Note: the PDK is modified. The flow below ran on ASAP7 with modified .lib files, in which the cells' delays, pin capacitances and power were randomly rescaled. The results are therefore not those of the original ASAP7. The other PDK files (.lef, .gds, wire RC) are unchanged.

<file path="src/rtl/mm_arbiter_pkg.sv">
// Shared types and widths for the Mm operand-select arbiter.
package mm_arbiter_pkg;

  typedef enum logic {IDLE, WAIT} state_t;

  localparam int MM_W     = 6;
  localparam int DATA_W   = 8;
  localparam int MAX_NREQ = 8;
  localparam int CNT_W    = 3;
  localparam int IDX_W    = $clog2(MAX_NREQ);

endpackage

</file>
<file path="src/rtl/mm_arbiter_rr_picker.sv">
// Combinational round-robin picker: first set request at or after ptr+1 (mod NREQ).
module rr_picker
  import mm_arbiter_pkg::*;
#(
  parameter int NREQ = 4
) (
  input  logic [NREQ-1:0]  req,
  input  logic [IDX_W-1:0] ptr,
  output logic [NREQ-1:0]  grant,
  output logic [IDX_W-1:0] idx
);

  logic found;

  // Scan offsets 1..NREQ from the pointer so the last winner has lowest priority.
  always_comb begin
    grant = '0;
    idx   = '0;
    found = 1'b0;
    for (int i = 1; i <= NREQ; i++) begin
      for (int j = 0; j < NREQ; j++) begin
        if (!found && req[j] && (j == (int'(ptr) + i) % NREQ)) begin
          found    = 1'b1;
          grant[j] = 1'b1;
          idx      = IDX_W'(j);
        end
      end
    end
  end

endmodule

</file>
<file path="src/rtl/mm_arbiter.sv">
// Round-robin scheduler sharing the Mm select / result datapath among NREQ requesters.
module mm_arbiter
  import mm_arbiter_pkg::*;
#(
  parameter int NREQ       = 4,
  parameter int DP_LATENCY = 1
) (
  input  logic                   sysclk,
  input  logic                   reset,
  input  logic [NREQ-1:0]        req_valid,
  input  logic [MM_W*NREQ-1:0]   req_sel,
  output logic [NREQ-1:0]        req_ready,
  output logic [MM_W-1:0]        Mm,
  input  logic [DATA_W-1:0]      dp_result,
  output logic [NREQ-1:0]        resp_valid,
  output logic [DATA_W-1:0]      resp_data,
  output logic                   busy
);

  state_t           state;
  logic [IDX_W-1:0] ptr;
  logic [IDX_W-1:0] owner;
  logic [IDX_W-1:0] pickIdx;
  logic [CNT_W-1:0] cnt;
  logic [NREQ-1:0]  pickGrant;
  logic [NREQ-1:0]  ownerOneHot;
  logic [MM_W-1:0]  pickSel;
  logic             handshake;

  rr_picker #(.NREQ(NREQ)) picker (
    .req   (req_valid),
    .ptr   (ptr),
    .grant (pickGrant),
    .idx   (pickIdx)
  );

  assign req_ready = (state == IDLE) ? pickGrant : '0;
  assign handshake = |(req_valid & req_ready);
  assign busy      = (state == WAIT);

  always_comb begin
    pickSel     = '0;
    ownerOneHot = '0;
    for (int j = 0; j < NREQ; j++) begin
      if (pickGrant[j]) pickSel = req_sel[j*MM_W +: MM_W];
      if (int'(owner) == j) ownerOneHot[j] = 1'b1;
    end
  end

  // resp_valid defaults low so it can only pulse for the single cycle after completion.
  always_ff @(posedge sysclk) begin
    if (reset) begin
      state      <= IDLE;
      ptr        <= IDX_W'(NREQ - 1);
      owner      <= '0;
      cnt        <= '0;
      Mm         <= '0;
      resp_valid <= '0;
      resp_data  <= '0;
    end else begin
      resp_valid <= '0;
      case (state)
        IDLE: begin
          if (handshake) begin
            Mm    <= pickSel;
            owner <= pickIdx;
            ptr   <= pickIdx;
            cnt   <= CNT_W'(DP_LATENCY);
            state <= WAIT;
          end
        end
        WAIT: begin
          if (cnt == '0) begin
            resp_data  <= dp_result;
            resp_valid <= ownerOneHot;
            state      <= IDLE;
          end else begin
            cnt <= cnt - CNT_W'(1);
          end
        end
        default: state <= IDLE;
      endcase
    end
  end

endmodule

</file>
<file path="config.mk">
export PLATFORM = asap7
export DESIGN_NAME = mm_arbiter
export DESIGN_NICKNAME = d
export VERILOG_FILES = /design/src/rtl/mm_arbiter_pkg.sv /design/src/rtl/mm_arbiter_rr_picker.sv /design/src/rtl/mm_arbiter.sv
export SDC_FILE = /design/constraint.sdc
export NUM_CORES = 1
export LEC_CHECK = 0
export BUFFER_PORTS_ARGS = -buffer_cell BUFx2_ASAP7_75t_R
export CELL_PAD_IN_SITES_DETAIL_PLACEMENT = 2
export CELL_PAD_IN_SITES_GLOBAL_PLACEMENT = 2
export CORE_AREA = 2.5 2.5 11.7 11.9
export CORNER = TC
export CTS_CLUSTER_DIAMETER = 50
export DETAILED_ROUTE_END_ITERATION = 16
export DIE_AREA = 0 0 14.2 14.4
export PLACE_DENSITY_LB_ADDON = 0.1
export SYNTH_ARGS = -nofsm -noshare
export SYNTH_HDL_FRONTEND = slang
export SYNTH_SLANG_ARGS = --single-unit
export TC_NLDM_LIB_FILES = /design/modified/asap7sc7p5t_AO_RVT_TT_nldm_211120.lib /design/modified/asap7sc7p5t_INVBUF_RVT_TT_nldm_220122.lib /design/modified/asap7sc7p5t_OA_RVT_TT_nldm_211120.lib /design/modified/asap7sc7p5t_SIMPLE_RVT_TT_nldm_211120.lib /design/modified/asap7sc7p5t_SEQ_RVT_TT_nldm_220123.lib
</file>
<file path="constraint.sdc">
# times in ps, capacitances in fF
create_clock -name sysclk -period 260 [get_ports sysclk]
set_input_delay 13 -clock sysclk [delete_from_list [all_inputs] [get_ports sysclk]]
set_output_delay 13 -clock sysclk [all_outputs]
set_load 0.5 [all_outputs]
</file>
<file path="asap7_excerpts/config.mk">
# Some lines of asap7/config.mk
# A value set with ?= is a default, which the design's own settings replace.
export DONT_USE_CELLS          = *x1p*_ASAP7* *xp*_ASAP7*
export DONT_USE_CELLS          += SDF* ICG*
export IO_PLACER_H             ?= M4
export IO_PLACER_V             ?= M5
export MIN_ROUTING_LAYER       ?= M2
export MIN_CLK_ROUTING_LAYER   ?= M4
export MAX_ROUTING_LAYER       ?= M7
</file>
<file path="asap7_excerpts/tech.lef">
# Some lines of asap7/lef/asap7_tech_1x_201209.lef
LAYER M2
  TYPE ROUTING ;
  DIRECTION HORIZONTAL ;
  WIDTH 0.018 ;
  PITCH 0.045 0.036 ;
END M2
LAYER M3
  TYPE ROUTING ;
  DIRECTION VERTICAL ;
  PITCH 0.036 ;
  WIDTH 0.018 ;
END M3
LAYER M4
  TYPE ROUTING ;
  DIRECTION HORIZONTAL ;
  PITCH 0.048 ;
  WIDTH 0.024 ;
END M4
LAYER M5
  TYPE ROUTING ;
  DIRECTION VERTICAL ;
  PITCH 0.048 ;
  WIDTH 0.024 ;
END M5
LAYER M6
  TYPE ROUTING ;
  DIRECTION HORIZONTAL ;
  PITCH 0.064 ;
  WIDTH 0.032 ;
END M6
LAYER M7
  TYPE ROUTING ;
  DIRECTION VERTICAL ;
  PITCH 0.064 ;
  WIDTH 0.032 ;
  TYPE ROUTING ;
  DIRECTION VERTICAL ;
END M7
# Some lines of asap7/lef/asap7sc7p5t_28_R_1x_220121a.lef
SITE asap7sc7p5t
  CLASS CORE ;
  SIZE 0.054 BY 0.270 ;
END asap7sc7p5t
</file>
<file path="asap7_excerpts/setRC.tcl">
# Some lines of asap7/setRC.tcl
# kohm/um and fF/um, for estimates until the routed wires are extracted.
set_layer_rc -layer M2 -resistance 4.62311E-02 -capacitance 1.84542E-01
set_layer_rc -layer M3 -resistance 3.63251E-02 -capacitance 1.53955E-01
set_layer_rc -layer M4 -resistance 2.03083E-02 -capacitance 1.89434E-01
set_layer_rc -layer M5 -resistance 1.93005E-02 -capacitance 1.71593E-01
set_layer_rc -layer M6 -resistance 1.18619E-02 -capacitance 1.76146E-01
set_layer_rc -layer M7 -resistance 1.25311E-02 -capacitance 1.47030E-01
set_wire_rc -signal -resistance 3.23151E-02 -capacitance 1.73323E-01
set_wire_rc -clock -resistance 5.13971E-02 -capacitance 1.44549E-01
</file>
<file path="asap7_excerpts/modified/cells.lib">
/* Modified .lib (not the original ASAP7 values) */
/* An excerpt, not the whole library; the values are the modified ones that the flow read. Cells:
   for some kinds of gate, the type with the most instances after synthesis of the first run. Some
   cells of the worst setup path after synthesis of the first run are included. Some of that path's
   arcs have their delay table, with only the index points near the path's slews and loads. The
   other tables are samples, cut to their first index points. Units and nominal conditions, the same
   in each file, are given once. Other cells, attributes and tables are omitted. */
/* /design/modified/asap7sc7p5t_AO_RVT_TT_nldm_211120.lib (modified) */
library (asap7sc7p5t_AO_RVT_TT_nldm_211120) {
  delay_model : table_lookup;
  capacitive_load_unit (1,ff);
  leakage_power_unit : "1pW";
  time_unit : "1ps";
  voltage_unit : "1V";
  input_threshold_pct_fall : 50;
  input_threshold_pct_rise : 50;
  nom_voltage : 0.7;
  output_threshold_pct_fall : 50;
  output_threshold_pct_rise : 50;
  slew_lower_threshold_pct_fall : 10;
  slew_lower_threshold_pct_rise : 10;
  slew_upper_threshold_pct_fall : 90;
  slew_upper_threshold_pct_rise : 90;
  lu_table_template (delay_template_7x7_x1) {
    variable_1 : input_net_transition;
    variable_2 : total_output_net_capacitance;
  }
  cell (AO21x1_ASAP7_75t_R) {
    area : 0.08748;
    leakage_power () {
      value : 271.786;
    }
    pin (Y) {
      direction : output;
      function : "(A1 * A2) + (B)";
    }
    pin (A1) {
      direction : input;
      capacitance : 0.400338;
      rise_capacitance : 0.400338;
      fall_capacitance : 0.394185;
    }
    pin (A2) {
      direction : input;
      capacitance : 0.410414;
      rise_capacitance : 0.410414;
      fall_capacitance : 0.410119;
    }
    pin (B) {
      direction : input;
      capacitance : 0.410931;
      rise_capacitance : 0.406447;
      fall_capacitance : 0.410931;
    }
  }
  cell (AOI21x1_ASAP7_75t_R) {
    area : 0.11664;
    pin (Y) {
      direction : output;
      function : "(!A1 * !B) + (!A2 * !B)";
      timing () {
        related_pin : "A1";
        timing_sense : negative_unate;
        timing_type : combinational;
        cell_fall (delay_template_7x7_x1) {
          index_1 ("10, 20, 40");
          index_2 ("1.44, 2.88, 5.76");
          values ( \
            "17.0518, 23.1519, 35.1619", \
            "21.7194, 28.0621, 39.9539", \
            "28.2979, 36.5823, 49.9746" \
          );
        }
      }
    }
    pin (A1) {
      direction : input;
      capacitance : 0.801014;
      rise_capacitance : 0.791158;
      fall_capacitance : 0.801014;
    }
    pin (A2) {
      direction : input;
      capacitance : 0.693568;
      rise_capacitance : 0.693568;
      fall_capacitance : 0.692975;
    }
    pin (B) {
      direction : input;
      capacitance : 0.816746;
      rise_capacitance : 0.816746;
      fall_capacitance : 0.815328;
    }
  }
}
/* /design/modified/asap7sc7p5t_INVBUF_RVT_TT_nldm_220122.lib (modified) */
library (asap7sc7p5t_INVBUF_RVT_TT_nldm_211120) {
  lu_table_template (delay_template_7x7_x1) {
    variable_1 : input_net_transition;
    variable_2 : total_output_net_capacitance;
  }
  power_lut_template (power_template_7x7_x1) {
    variable_1 : input_transition_time;
    variable_2 : total_output_net_capacitance;
  }
  cell (BUFx2_ASAP7_75t_R) {
    area : 0.0729;
    leakage_power () {
      value : 184.175;
    }
    pin (Y) {
      direction : output;
      function : "A";
      internal_power () {
        related_pin : "A";
        rise_power (power_template_7x7_x1) {
          index_1 ("5, 10, 20");
          index_2 ("1.44, 2.88");
          values ( \
            "0.2016, 0.211241", \
            "0.197372, 0.206212", \
            "0.188571, 0.194214" \
          );
        }
      }
    }
    pin (A) {
      direction : input;
      capacitance : 0.560993;
      rise_capacitance : 0.560993;
      fall_capacitance : 0.560941;
    }
  }
  cell (BUFx3_ASAP7_75t_R) {
    area : 0.08748;
    pin (Y) {
      direction : output;
      function : "A";
      timing () {
        related_pin : "A";
        timing_sense : positive_unate;
        timing_type : combinational;
        cell_fall (delay_template_7x7_x1) {
          index_1 ("10, 20, 40");
          index_2 ("1.44, 2.88");
          values ( \
            "17.2329, 19.3324", \
            "20.7011, 22.7822", \
            "26.5349, 28.7241" \
          );
        }
      }
    }
    pin (A) {
      direction : input;
      capacitance : 0.661069;
      rise_capacitance : 0.661069;
      fall_capacitance : 0.661044;
    }
  }
  cell (INVx1_ASAP7_75t_R) {
    area : 0.04374;
    leakage_power () {
      value : 61.9021;
    }
    pin (Y) {
      direction : output;
      function : "!A";
      timing () {
        related_pin : "A";
        timing_sense : negative_unate;
        timing_type : combinational;
        cell_rise (delay_template_7x7_x1) {
          index_1 ("10, 20, 40, 80");
          index_2 ("1.44, 2.88");
          values ( \
            "10.5705, 15.7547", \
            "13.8944, 19.2598", \
            "18.8357, 25.6949", \
            "25.5922, 35.254" \
          );
        }
      }
    }
    pin (A) {
      direction : input;
      capacitance : 0.632327;
      rise_capacitance : 0.632327;
      fall_capacitance : 0.63204;
    }
  }
}
/* /design/modified/asap7sc7p5t_OA_RVT_TT_nldm_211120.lib (modified) */
library (asap7sc7p5t_OA_RVT_TT_nldm_211120) {
  lu_table_template (delay_template_7x7_x1) {
    variable_1 : input_net_transition;
    variable_2 : total_output_net_capacitance;
  }
  power_lut_template (power_template_7x7_x1) {
    variable_1 : input_transition_time;
    variable_2 : total_output_net_capacitance;
  }
  cell (OA211x2_ASAP7_75t_R) {
    area : 0.11664;
    leakage_power () {
      value : 234.5;
    }
    pin (Y) {
      direction : output;
      function : "(A1 * B * C) + (A2 * B * C)";
      timing () {
        related_pin : "A2";
        timing_sense : positive_unate;
        timing_type : combinational;
        cell_fall (delay_template_7x7_x1) {
          index_1 ("20, 40, 80, 160");
          index_2 ("1.44, 2.88");
          values ( \
            "49.753, 55.2493", \
            "59.0111, 64.4393", \
            "74.0788, 79.7852", \
            "95.2247, 101.398" \
          );
        }
      }
      internal_power () {
        related_pin : "C";
        when : "(!A1 * A2 * B)";
        rise_power (power_template_7x7_x1) {
          index_1 ("5, 10, 20");
          index_2 ("1.44, 2.88");
          values ( \
            "0.182451, 0.188444", \
            "0.18054, 0.186668", \
            "0.179179, 0.184837" \
          );
        }
      }
    }
    pin (A1) {
      direction : input;
      capacitance : 0.463687;
      rise_capacitance : 0.458967;
      fall_capacitance : 0.463687;
    }
    pin (A2) {
      direction : input;
      capacitance : 0.491063;
      rise_capacitance : 0.490818;
      fall_capacitance : 0.491063;
    }
    pin (B) {
      direction : input;
      capacitance : 0.374121;
      rise_capacitance : 0.374121;
      fall_capacitance : 0.368172;
    }
    pin (C) {
      direction : input;
      capacitance : 0.384231;
      rise_capacitance : 0.384231;
      fall_capacitance : 0.376063;
    }
  }
}
/* /design/modified/asap7sc7p5t_SIMPLE_RVT_TT_nldm_211120.lib (modified) */
library (asap7sc7p5t_SIMPLE_RVT_TT_nldm_211120) {
  lu_table_template (delay_template_7x7_x1) {
    variable_1 : input_net_transition;
    variable_2 : total_output_net_capacitance;
  }
  cell (AND3x1_ASAP7_75t_R) {
    area : 0.08748;
    leakage_power () {
      value : 162.224;
    }
    pin (Y) {
      direction : output;
      function : "(A * B * C)";
      timing () {
        related_pin : "A";
        timing_sense : positive_unate;
        timing_type : combinational;
        cell_rise (delay_template_7x7_x1) {
          index_1 ("5, 10, 20");
          index_2 ("0.72, 1.44, 2.88");
          values ( \
            "25.4077, 29.7953, 37.2989", \
            "26.9108, 31.3533, 38.7707", \
            "30.2355, 34.5503, 42.0407" \
          );
        }
      }
    }
    pin (A) {
      direction : input;
      capacitance : 0.430521;
      rise_capacitance : 0.430044;
      fall_capacitance : 0.430521;
    }
    pin (B) {
      direction : input;
      capacitance : 0.403701;
      rise_capacitance : 0.403701;
      fall_capacitance : 0.395004;
    }
    pin (C) {
      direction : input;
      capacitance : 0.403172;
      rise_capacitance : 0.403172;
      fall_capacitance : 0.393672;
    }
  }
  cell (NAND2x1_ASAP7_75t_R) {
    area : 0.08748;
    leakage_power () {
      value : 147.802;
    }
    pin (Y) {
      direction : output;
      function : "(!A) + (!B)";
      timing () {
        related_pin : "A";
        timing_sense : negative_unate;
        timing_type : combinational;
        cell_rise (delay_template_7x7_x1) {
          index_1 ("5, 10");
          index_2 ("0.72, 1.44");
          values ( \
            "9.96202, 12.8076", \
            "11.6088, 14.5478" \
          );
        }
      }
    }
    pin (A) {
      direction : input;
      capacitance : 0.732735;
      rise_capacitance : 0.732735;
      fall_capacitance : 0.705939;
    }
    pin (B) {
      direction : input;
      capacitance : 0.732845;
      rise_capacitance : 0.731744;
      fall_capacitance : 0.732845;
    }
  }
  cell (NOR2x1_ASAP7_75t_R) {
    area : 0.08748;
    leakage_power () {
      value : 132.121;
    }
    pin (Y) {
      direction : output;
      function : "(!A * !B)";
      timing () {
        related_pin : "A";
        timing_sense : negative_unate;
        timing_type : combinational;
        cell_rise (delay_template_7x7_x1) {
          index_1 ("5, 10, 20");
          index_2 ("0.72, 1.44, 2.88");
          values ( \
            "10.9205, 14.2217, 20.7252", \
            "12.6897, 16.017, 22.5543", \
            "15.4987, 19.2011, 25.7735" \
          );
        }
      }
    }
    pin (A) {
      direction : input;
      capacitance : 0.811102;
      rise_capacitance : 0.780632;
      fall_capacitance : 0.811102;
    }
    pin (B) {
      direction : input;
      capacitance : 0.823916;
      rise_capacitance : 0.823916;
      fall_capacitance : 0.821915;
    }
  }
  cell (OR4x1_ASAP7_75t_R) {
    area : 0.10206;
    leakage_power () {
      value : 178.542;
    }
    pin (Y) {
      direction : output;
      function : "(A) + (B) + (C) + (D)";
      timing () {
        related_pin : "C";
        timing_sense : positive_unate;
        timing_type : combinational;
        cell_fall (delay_template_7x7_x1) {
          index_1 ("5, 10, 20");
          index_2 ("0.72, 1.44");
          values ( \
            "54.3194, 60.4559", \
            "55.9034, 62.0501", \
            "58.956, 65.1257" \
          );
        }
      }
    }
    pin (A) {
      direction : input;
      capacitance : 0.590213;
      rise_capacitance : 0.590213;
      fall_capacitance : 0.586573;
    }
    pin (B) {
      direction : input;
      capacitance : 0.546336;
      rise_capacitance : 0.535663;
      fall_capacitance : 0.546336;
    }
    pin (C) {
      direction : input;
      capacitance : 0.542299;
      rise_capacitance : 0.531659;
      fall_capacitance : 0.542299;
    }
    pin (D) {
      direction : input;
      capacitance : 0.56156;
      rise_capacitance : 0.549244;
      fall_capacitance : 0.56156;
    }
  }
}
/* /design/modified/asap7sc7p5t_SEQ_RVT_TT_nldm_220123.lib (modified) */
library (asap7sc7p5t_SEQ_RVT_TT_nldm_220123) {
  lu_table_template (delay_template_7x7) {
    variable_1 : input_net_transition;
    variable_2 : total_output_net_capacitance;
  }
  power_lut_template (passive_power_template_7x1) {
    variable_1 : input_transition_time;
  }
  cell (DFFHQNx1_ASAP7_75t_R) {
    area : 0.2916;
    leakage_power () {
      value : 344.606;
    }
    pin (QN) {
      direction : output;
      function : "IQN";
      timing () {
        related_pin : "CLK";
        timing_sense : non_unate;
        timing_type : rising_edge;
        cell_fall (delay_template_7x7) {
          index_1 ("5, 10");
          index_2 ("2.88, 5.76");
          values ( \
            "54.2293, 65.6615", \
            "55.8285, 67.261" \
          );
        }
      }
    }
    pin (CLK) {
      direction : input;
      capacitance : 0.346557;
      rise_capacitance : 0.346361;
      fall_capacitance : 0.346557;
      internal_power () {
        when : "(!D * !QN)";
        fall_power (passive_power_template_7x1) {
          index_1 ("5, 10, 20");
          values ( \
            "0.482023, 0.47914, 0.474185" \
          );
        }
      }
    }
    pin (D) {
      direction : input;
      capacitance : 0.40794;
      rise_capacitance : 0.40794;
      fall_capacitance : 0.405665;
    }
    ff (IQN,IQNN) {
      clocked_on : "CLK";
      next_state : "!D";
    }
  }
}
</file>
The following results are with the modified .lib, not the original.
; ---- After elaboration in Yosys (flattened, before gate mapping)
; Index checks and enable logic that the tools add are counted.
[totals]
out_inout_bits = 23
reg_bits = 26
in_bits = 38
[op_classes]
n_eq_ne = 17
n_addsub = 5
reduce_logical = 61
bitwise_logic = 7
mux = 60
[op_table]
columns = op, n
row1 = $logic_not A32 Y1, 4
row2 = $mux W1, 37
row3 = $logic_and A1 B1 Y1, 31
row4 = $mux W2, 14
row5 = $eq A3 B3 Y1 const A, 8
row6 = $mux W6, 4
row7 = $logic_not A1 Y1, 15
row8 = $eq A2 B3 Y1 const A, 4
row9 = $reduce_or A2 Y1, 4
row10 = $logic_not A3 Y1, 2
row11 = $mux W3, 2
row12 = $pmux W3 S2, 1
row13 = $reduce_and A2 Y1, 3
row14 = $add A2 B1 Y2 const B, 2
row15 = $add A2 B2 Y2 const B, 2
row16 = $and A1 B1 Y1 const A, 4
row17 = $and A4 B4 Y4, 1
row18 = $eq A2 B2 Y1 const B, 2
row19 = $mux W4, 1
row20 = $ne A2 B2 Y1 const B, 2
row21 = $reduce_or A4 Y1, 1
row22 = $reduce_or A3 Y1, 1
row23 = $sub A3 B1 Y3 const B, 1
row24 = $eq A2 B1 Y1 const B, 1
row25 = 2 further kinds, 3

; ---- Longest topological paths before layout
; Gate-level depths: netlist of the first run.
[logic_depth]
word_depth = 71
mapped_depth = 7

; ---- Cells and area by module
; Synthesis of the first run repeated with hierarchy kept, for this count alone.
[unflattened]
cells_unflattened = 220
hier_area_um2 = 24.465
[modules_own_cells]
columns = mod, cells_each, area_each_um2, instances, seq_area_each_um2
row1 = mm_arbiter, 186, 21.228, 1, 7.873
row2 = rr_picker, 34, 3.237, 1, 0.000

; ---- Worst setup path after synthesis of the first run
; No wires, ideal clock.
[synth_timing]
kind = register -> register
from = register ptr[1]
to = register Mm[0]
t_arrival_ps = 282.5
synth_period_minus_slack_ps = 287.1
t_required_ps = 255.5
slack_ps = -27.1
stages_incl_launch_ff = 7
cell_sequence = DFFHQNx1 -> INVx1 -> AOI21x1 -> OA211x2 -> OR4x1 -> AO22x1 -> BUFx3
[synth_between]
elab_chain_len = 70
[synth_rtl]
columns = item, line_no
row1 = "start, declared", mm_arbiter.sv:21  ; logic [IDX_W-1:0] ptr;
row2 = "start signal, assigned", mm_arbiter.sv:54  ; ptr <= IDX_W'(NREQ - 1);
row3 = "start signal, assigned", mm_arbiter.sv:67  ; ptr <= pickIdx;
row4 = $add A2 B1 Y2, mm_arbiter_rr_picker.sv:22  ; if (!found && req[j] && (j == (int'(ptr) + i) % NREQ)) begin
row5 = $reduce_or A2 Y1 (no source line), n/a
row6 = $and A1 B1 Y1 (no source line), n/a
row7 = $logic_not A32 Y1, mm_arbiter_rr_picker.sv:22
row8 = $logic_and A1 B1 Y1, mm_arbiter_rr_picker.sv:22
row9 = $mux W1, mm_arbiter_rr_picker.sv:22
row10 = $logic_not A1 Y1, mm_arbiter_rr_picker.sv:22
row11 = $logic_and A1 B1 Y1 (2 in series), mm_arbiter_rr_picker.sv:22
row12 = (+52 left out), n/a
row13 = $mux W1, mm_arbiter_rr_picker.sv:22
row14 = $logic_not A1 Y1, mm_arbiter_rr_picker.sv:22
row15 = $logic_and A1 B1 Y1 (2 in series), mm_arbiter_rr_picker.sv:22
row16 = $mux W1, mm_arbiter_rr_picker.sv:22
row17 = $mux W4, mm_arbiter.sv:37  ; assign req_ready = (state == IDLE) ? pickGrant : '0;
row18 = $and A4 B4 Y4, mm_arbiter.sv:38  ; assign handshake = |(req_valid & req_ready);
row19 = $reduce_or A4 Y1, mm_arbiter.sv:38
row20 = $reduce_and A2 Y1 (no source line), n/a
row21 = "end signal, assigned", mm_arbiter.sv:65  ; Mm <= pickSel;
row22 = "end, declared", mm_arbiter.sv:13  ; output logic [MM_W-1:0] Mm,
; Several ways; a longest one is shown, not always the timed one.
; A chain may end at the register's enable or synchronous reset.

; ---- Worst setup path after layout of the first run
[layout_timing]
from = register ptr[1]
to = register Mm[5]
; Same word-level chain as after synthesis.

; ---- Use of the excerpt's cells after synthesis of the first run
[synth_cells_by_type]
columns = cell, n, area_um2
row1 = INVx1, 31, 1.356
row2 = DFFHQNx1, 26, 7.582
row3 = OA211x2, 21, 2.449
row4 = BUFx2, 21, 1.531
row5 = AO21x1, 15, 1.312
row6 = AND3x1, 13, 1.137
row7 = OR4x1, 10, 1.021
row8 = BUFx3, 7, 0.612
row9 = NOR2x1, 5, 0.437
row10 = NAND2x1, 4, 0.350
row11 = AOI21x1, 2, 0.233
row12 = other types (14), 34, 3.980
row13 = all cells, 189, 22.001

; ---- Slew, load and delay along the worst setup path after synthesis of the first run
; No wires, ideal clock.
[synth_launch]
kind = register -> register
launch_clk_at_ps = 0.0
[synth_path_arcs]
columns = cell, arc, edge_in_out, input_transition_ps, fanout, load_fF, arc_delay_ps
row1 = DFFHQNx1, CLK -> QN, rise -> fall, 0.0, 6, 3.79, 56.2
row2 = INVx1, A -> Y, fall -> rise, 37.5, 4, 2.37, 22.5
row3 = AOI21x1, A1 -> Y, rise -> fall, 26.9, 7, 3.50, 33.7
row4 = OA211x2, A2 -> Y, fall -> fall, 43.6, 1, 0.54, 57.0
row5 = OR4x1, C -> Y, fall -> fall, 17.4, 1, 0.28, 54.4
row6 = AO22x1, B1 -> Y, fall -> fall, 16.5, 1, 0.66, 40.9
row7 = BUFx3, A -> Y, fall -> fall, 16.0, 1, 0.41, 17.8
[synth_capture]
t_arrival_ps = 282.5
t_required_ps = 255.5
slack_ps = -27.1

The following results are with the modified .lib, not the original.
==> flow_summary.toml, run 1 <==
[sta]
setup_viol = 10
setup-tns-final_ps = -206
period_share_pct = 110
slew_headroom_pct = 75.5
timing.fmax_ghz = 3.49
hold_violations = 0
rsz0062_at_grt = "true"
setup_slack_ps = -26.8
drv_slew = 0
worstMarginPinSlew_ps = 78.4
period_needed_ps = 287
fin_skew_ps = 4.42

[clocking]
clock_latency_ps = 47
htree_levels = 1
clockBufferDepth = 2
clockRootBuffer = "BUFx2"
cts_tree = "built"
cts.sinks = 26
cts_buffers = 3
cts.clk_slew.worst_paths_ps = 38

[run]
max-cap-violations = 0

[power]
netSwitchingPower_uw = 78.4
power_density_nw_per_um2 = 10200
p_leak_nw = 37.3
finalPower_uw = 286
irDropWorstVdd_mv = 2.10
p_seq_share_pct = 41.1
share_comb_of_total_power_pct = 36.3
clkPwrFrac_pct = 22.6
swShare_pct = 27.4
p_int_uw = 208

[floorplan]
num_rows = 34
start_util_pct = 26.3
dieHeight_um = 14.4
ios = 61
fp.dieW_um = 14.2
die_area_um2 = 204
core-area_um2 = 83.8

[yosys]
ys.warnings.count = 1
synth_cell_types = 25
synth_cells = 189
ys_ff_latch = 26
seq_area_frac_synth_pct = 34.5
syn_avg_cell_area_um2 = 0.116
syn_area_um2 = 22.0
synth_nets = 227

[setup_path]
critical_path.endpoint_type = "flip-flop"
path_max_fanout = 7
critical_path_buf_inv_count = 1
cp.arrival_ps = 334
slowest_stage = "DFFHQNx2"
crit_path_start_kind = "flip-flop"
path_class = "reg2reg"
max_stage_delay_ps = 73
path_delay_family = "compound AO/OA/AOI/OAI gates"
worstPathRequired_ps = 308
path_cells = "BUFx3 > AO31x2 > OA211x2 > OR4x1 > AO22x1"

[grt]
grt_pass1_wl_mm = 1.08
grt_start_max_net_pins = 16
track_usage_pct = 4.22
gr-total-overflow = 0
grt_pass1_vias = 1927

[routing]
vias = 1868
ant_nets = 0
wl_um = 734
drc_errors = 0
drt_iter0_markers = 46
via_per_inst = 6.05
wl_per_cell_um = 2.38
dr.pass1.iters = 2

[place]
dpl.cell_count = 300
dp_hpwl_um = 608
port_buffers = 60
gp_congestion = 0.526

[cells_and_area]
diodes = 0
drive_above_1_share_pct = 51.0
instances_no_fill = 309
final_common_cell = "BUFx2"
finish.utilization_pct = 33.5
syn_to_final_growth_pct = 27.5
layout.nets = 280
nFillCells = 531
mostFrequentLayoutCells = "61 x BUFx2, 30 x INVx1, 25 x DFFHQNx1"

[outcome]
violations = "setup timing"
status = "finished, violations left"

[hold_path]
hold_path_class = "in2reg"
==> registers in the layout, summed over array words and instances (netlist names) <==
| name | flops |
|---|---|
| resp_data | 8 |
| Mm | 6 |
| resp_valid | 4 |
| cnt | 3 |
| owner | 2 |
| ptr | 2 |
| busy | 1 |
==> synth_stat cells <==
| cell type | n | share of area, % |
|---|---|---|
| OA21x2 | 4 | 1.9 |
| OR2x2 | 1 | 0.40 |
| AO21x1 | 15 | 6.0 |
| NOR2x1 | 5 | 2.0 |
| AND5x1 | 1 | 0.53 |
| AO31x2 | 1 | 1.1 |
| AND3x1 | 13 | 5.2 |
| OA211x2 | 21 | 11 |
| BUFx6f | 1 | 0.66 |
| OAI21x1 | 2 | 1.1 |
| DFFHQNx1 | 26 | 34 |
| AO221x1 | 1 | 0.66 |
| AND2x2 | 11 | 4.4 |
| AO32x1 | 1 | 0.53 |
| NAND2x1 | 4 | 1.6 |
| BUFx2 | 21 | 7.0 |
| AOI21x1 | 2 | 1.1 |
| AOI211x1 | 1 | 0.80 |
| OR3x1 | 2 | 0.80 |
| INVx1 | 31 | 6.2 |
| NOR3x1 | 1 | 0.73 |
| BUFx3 | 7 | 2.8 |
| AO22x1 | 6 | 3.6 |
| OA221x2 | 1 | 1.1 |
| OR4x1 | 10 | 4.6 |
==> worst reg2reg max path: stages, from the launching register on <==
cell	delay [ps]
DFFHQNx2	73
BUFx3	25
AO31x2	36
OA211x2	53
OR4x1	59
AO22x1	43
==> cells by family after synthesis <==
| group | share of synthesized area (%) |
|---|---|
| and+or+nand+nor | 20.2 |
| buffers and inverters | 16.6 |
| DFF | 34.5 |
| AOI/OAI and AO/OA | 28.8 |
==> final timing paths <==
kind | startpoint | end | slack [ps] | cells after the start
worst max-delay path | ptr[1]$_SDFFE_PP1P_ | Mm[5]$_SDFFE_PP0P_ | -27 | 5
worst min-delay path | reset | busy$_SDFF_PP0_ | 2 | 3
worst max register to register | ptr[1]$_SDFFE_PP1P_ | Mm[5]$_SDFFE_PP0P_ | -27 | 5
worst min register to register | owner[0]$_SDFFE_PP0P_ | resp_valid[0]$_SDFF_PP0_ | 69 | 1
==> stage by stage <==
| stage | setup slack [ps] | area, um2 | hold slack [ps] |
|---|---|---|---|
| after floorplan | -24.2 | 22.0 | 37.1 |
| after global routing | -36.6 | 28.1 | 0.578 |
| final | -26.8 | 28.1 | 1.56 |
| after CTS | -31.2 | 27.8 | 1.59 |
| after global placement | -23.0 | 27.1 | 43.9 |
| after detailed placement | -33.5 | 27.1 | 44.1 |
==> area by class of cell <==
type / count / area [um2] / area share [%]
Timing Repair Buffer: 77 / 5.89 / 21.0
Tap cell: 68 / 1.98 / 7.07
Multi-Input combinational cell: 103 / 10.8 / 38.5
Sequential cell: 26 / 7.60 / 27.1
Clock buffer: 4 / 0.423 / 1.51
Inverter: 31 / 1.37 / 4.89
==> metal layers <==
metal,track usage [%],up-vias,routed length (um)
M6,0,0,0
M4,1.84,41,61
M3,8.66,81,348
M7,0,-,0
M5,1.88,0,51
M1,-,739,-
M2,8.11,1007,273
==> repair_timing <==
item,4_1_cts,5_1_grt
setup buffers,1,3
pin swaps,21,18
resized for setup,4,1
setup endpoints to repair,11,12
hold buffers,1,0
hold endpoints to repair,1,0
==> power groups by stage <==
stage	sequential (mW)	combinational, mW	clock [mW]
floorplan	0.121	0.0749	0
global placement	0.122	0.0989	0
detailed placement	0.122	0.101	0
CTS	0.118	0.103	0.0663
global route	0.118	0.110	0.0691
finish	0.118	0.104	0.0646
Power figures use the tool's default switching activity.
==> run 2: changes to the inputs <==
TNS_END_PERCENT = 5   (was not set)
The following results are with the modified .lib, not the original.
==> flow_summary.toml, run 2 (synthesized netlist as in run 1, its figures left out) <==
[power]
netSwitchingPower_uw = 77.5
p_int_uw = 207
clkPwrFrac_pct = 22.7
irDropWorstVdd_mv = 2.06
p_seq_share_pct = 41.5
power_density_nw_per_um2 = 10200
p_leak_nw = 36.9
swShare_pct = 27.3
share_comb_of_total_power_pct = 35.9

[sta]
fin_skew_ps = 4.63
period_share_pct = 111
period_needed_ps = 288
drv_slew = 0
rsz0062_at_grt = "true"
hold_violations = 0
setup-tns-final_ps = -208
worstMarginPinSlew_ps = 78.1
setup_slack_ps = -28.4
timing.fmax_ghz = 3.47
setup_viol = 11
slew_headroom_pct = 75.6

[outcome]
violations = "setup timing"
status = "finished, violations left"

[cells_and_area]
nFillCells = 531
syn_to_final_growth_pct = 26.6
layout.nets = 278
max_flop_register = "resp_data"
diodes = 0
mostFrequentLayoutCells = "62 x BUFx2, 30 x INVx1, 25 x DFFHQNx1"
largest_reg_flops = 8
final_common_cell = "BUFx2"
reg_top3 = "resp_data x8, Mm x6, resp_valid x4"
ff_latch_area_um2 = 7.60
instances_no_fill = 307
drive_above_1_share_pct = 50.6
multiInputGateArea_um2 = 10.8

[routing]
wl_per_cell_um = 2.37
drc_errors = 0
ant_nets = 0
vias = 1839
wl_um = 729
drt_iter0_markers = 27
dr.pass1.iters = 4
via_per_inst = 5.99

[grt]
gr-total-overflow = 0
track_usage_pct = 4.22
grt_pass1_wl_mm = 1.07
grt_start_max_net_pins = 16
grt_pass1_vias = 1932

[setup_path]
slowest_stage = "DFFHQNx2"
crit_path_start_kind = "flip-flop"
worstPathRequired_ps = 308
cp.arrival_ps = 336
path_cells = "AOI21x1 > OA221x2 > AND2x2 > OR4x1 > AO22x1"
path_class = "reg2reg"
path_max_fanout = 8
critical_path.endpoint_type = "flip-flop"
max_stage_delay_ps = 69

[floorplan]
start_util_pct = 26.3
core-area_um2 = 83.8
dieHeight_um = 14.4
die_area_um2 = 204
fp.dieW_um = 14.2
ios = 61
num_rows = 34

[clocking]
cts.clk_slew.worst_paths_ps = 38
clockRootBuffer = "BUFx2"
cts_buffers = 3
htree_levels = 1
cts.sinks = 26
cts_tree = "built"
clock_latency_ps = 47
clockBufferDepth = 2

[run]
max-cap-violations = 0

[place]
dp_hpwl_um = 608
port_buffers = 60
gp_congestion = 0.526
dpl.cell_count = 300

[hold_path]
hold_path_class = "in2reg"
[run 2: changes by cell type in the layout (fill, tap and decap cells not counted)]
| cell | change |
|---|---|
| BUFx3 | -3 |
| BUFx2 | +1 |
[run 2: critical path, delay by kind of cell, from the launching register on]
kind,cells,cell delay (ps)
flip-flops,1,69
AO/OA/AOI/OAI,3,132
AND/OR/NAND/NOR,2,89
[run 2: final timing paths]
path	startpoint	end	slack (ps)	cells after the start
max reg2reg	ptr[1]$_SDFFE_PP1P_	Mm[5]$_SDFFE_PP0P_	-28	5
min	reset	busy$_SDFF_PP0_	1	3
min reg2reg	owner[0]$_SDFFE_PP0P_	resp_valid[0]$_SDFF_PP0_	69	1
max	ptr[1]$_SDFFE_PP1P_	Mm[5]$_SDFFE_PP0P_	-28	5
[run 2: what timing repair did]
action,4_1_cts,5_1_grt
setup buffers,1,1
pin swaps,5,11
hold buffers,1,0
gates resized for setup,3,1
setup endpoints to repair,11,12
endpoints found under the hold margin,1,0
[run 2: metal layers]
metal | up-vias | share of wire, % | GRT usage (%) | routed length, um
M7 | - | 0 | 0 | 0
M6 | 0 | 0 | 0 | 0
M5 | 0 | 7.0 | 1.88 | 51
M4 | 41 | 8.4 | 1.82 | 61
M3 | 86 | 48 | 8.70 | 349
M2 | 977 | 36 | 8.04 | 266
M1 | 735 | - | - | -
[run 2: area by class of cell]
class	count	area share (%)
multi-input cells	103	38.7
clock buffers	4	1.52
repair buffers	75	20.5
inverters	31	4.92
well taps	68	7.12
flip-flops and latches	26	27.3
[run 2: power by group through the flow]
stage	logic [mW]	clock network (mW)	registers [mW]
after detailed placement	0.101	0	0.122
final	0.102	0.0644	0.118
after floorplan	0.0749	0	0.121
after global placement	0.0989	0	0.122
after global routing	0.108	0.0691	0.118
after CTS	0.103	0.0663	0.118
[run 2: per-stage QoR]
stage	setup slack, ps	util, %	power (mW)	hold WS, ps	cell area, um2
after CTS	-31.2	33.1	0.287	1.59	27.8
final	-28.4	33.3	0.284	1.34	27.9
after detailed placement	-33.5	32.4	0.223	44.1	27.1
after global routing	-39.3	33.3	0.296	0.578	27.9
after floorplan	-24.2	-	0.196	37.1	22.0
after global placement	-23.0	32.4	0.221	43.9	27.1
==> run 3: changes to the inputs <==
TNS_END_PERCENT = 30   (was 5)
The following results are with the modified .lib, not the original.
==> flow_summary.toml, run 3 (synthesized netlist as in run 1, its figures left out) <==
[outcome]
violations = "setup timing"
status = "finished, violations left"

[setup_path]
crit_path_start_kind = "flip-flop"
worstPathRequired_ps = 308
reg2reg_from = "ptr[1]$_SDFFE_PP1P_"
r2r_cells = 4
slowest_stage = "DFFHQNx2"
regToRegSetupSlack_ps = -27
path_class = "reg2reg"
cp.arrival_ps = 335
rr_endpoint = "Mm[5]$_SDFFE_PP0P_"
cp-startpoint = "ptr[1]$_SDFFE_PP1P_"
critical_path.endpoint_type = "flip-flop"
path_max_fanout = 7
path_delay_family = "compound AO/OA/AOI/OAI gates"
cp-endpoint = "Mm[5]$_SDFFE_PP0P_"
path_cells = "OA21x2 > OA211x2 > OR4x1 > AO22x1"
max_stage_delay_ps = 73
critical_path_buf_inv_count = 0
cp_num_cells = 4

[sta]
slew_headroom_pct = 75.6
setup_viol = 11
drv_slew = 0
rsz0062_at_grt = "true"
period_needed_ps = 287
fin_skew_ps = 4.51
setup_slack_ps = -27.0
hold_violations = 0
timing.fmax_ghz = 3.48
worstMarginPinSlew_ps = 78.1
period_share_pct = 110

[place]
place_ws_ps = -33.5
port_buffers = 60
place_area_um2 = 27.1
dp_hpwl_um = 608
gp_congestion = 0.526
dpl.cell_count = 300

[cells_and_area]
largest_reg_flops = 8
reg_top3 = "resp_data x8, Mm x6, resp_valid x4"
max_flop_register = "resp_data"
drive_above_1_share_pct = 50.6
final_common_cell = "BUFx2"
fin_area_um2 = 27.9
layout.nets = 278
syn_to_final_growth_pct = 26.9
instances_no_fill = 307
diodes = 0
mostFrequentLayoutCells = "62 x BUFx2, 30 x INVx1, 25 x DFFHQNx1"

[clocking]
clockRootBuffer = "BUFx2"
clock_latency_ps = 47
htree_levels = 1
cts_buffers = 3
cts.sinks = 26
cts.clk_slew.worst_paths_ps = 38
cts_tree = "built"
clockBufferDepth = 2

[power]
clkPwrFrac_pct = 22.6
netSwitchingPower_uw = 77.7
p_seq_share_pct = 41.4
share_comb_of_total_power_pct = 36.0
swShare_pct = 27.3
irDropWorstVdd_mv = 2.09
power_density_nw_per_um2 = 10200
finalPower_uw = 285
p_int_uw = 207
p_leak_nw = 37.0

[grt]
grt_pass1_vias = 1931
grt_pass1_wl_mm = 1.07
track_usage_pct = 4.22
grt_start_max_net_pins = 16
gr-total-overflow = 0

[hold_path]
hold_path_class = "in2reg"

[routing]
ant_nets = 0
drt_iter0_markers = 23
via_per_inst = 6.00
wl_per_cell_um = 2.37
vias = 1843
wl_um = 728
dr.pass1.iters = 2
drc_errors = 0

[floorplan]
fp.dieW_um = 14.2
core-area_um2 = 83.8
ios = 61
num_rows = 34
start_util_pct = 26.3
die_area_um2 = 204
dieHeight_um = 14.4

[run]
max-cap-violations = 0
==> run 3: cell types whose count changed in the layout (fill, tap and decap cells not counted) <==
| cell | previous run | this run |
|---|---|---|
| AND2x4 | 0 | 1 |
| AND2x2 | 11 | 10 |
==> run 3: worst min-delay path by stage <==
stage,slack (ps),endpoint,start,depth (start not counted)
2_1_floorplan,37,busy$_SDFF_PP0_,reset,2
3_3_place_gp,44,busy$_SDFF_PP0_,reset,2
3_5_place_dp,44,busy$_SDFF_PP0_,reset,2
4_1_cts,2,busy$_SDFF_PP0_,reset,3
5_1_grt,0.6,resp_data[7]$_SDFFE_PP0P_,dp_result[7],2
6_report,2,busy$_SDFF_PP0_,reset,3
==> run 3: what timing repair did <==
item,CTS,global route
cloned,0,0
resized for setup,3,2
setup buffers,1,1
setup endpoints to repair,11,12
endpoints found under the hold margin,1,0
hold buffers,1,0
pin swaps,8,9
==> run 3: final cells by class <==
cell class                      count  area (um2)
Fill cell                         531        55.9
Clock buffer                        4       0.423
Sequential cell                    26        7.60
Multi-Input combinational cell    103        10.8
Inverter                           31        1.37
Timing Repair Buffer               75        5.70
Tap cell                           68        1.98
==> run 3: metal layers <==
metal	vias up	GRT usage, %	wire length (um)
M2	986	8.04	267
M6	0	0	0
M4	41	1.82	59
M3	81	8.70	348
M1	735	-	-
M5	0	1.88	52
M7	-	0	0
==> run 3: stage by stage <==
step,hold slack [ps],setup TNS [ps],utilization (%)
floorplan,37.1,-142,-
global placement,43.9,-133,32.4
detailed placement,44.1,-184,32.4
CTS,1.59,-253,33.1
global route,0.578,-320,33.3
finish,1.76,-210,33.3
==> run 3: worst register-to-register path, stage by stage (launching register included) <==
cell,delay (ps)
DFFHQNx2,73
OA21x2,56
OA211x2,61
OR4x1,58
AO22x1,42
==> run 3: power by group through the flow <==
stage / logic [mW] / registers (mW) / clock network [mW]
global route: 0.109 / 0.118 / 0.0691
finish: 0.103 / 0.118 / 0.0644
CTS: 0.103 / 0.118 / 0.0663
detailed placement: 0.101 / 0.122 / 0
floorplan: 0.0749 / 0.121 / 0
global placement: 0.0989 / 0.122 / 0
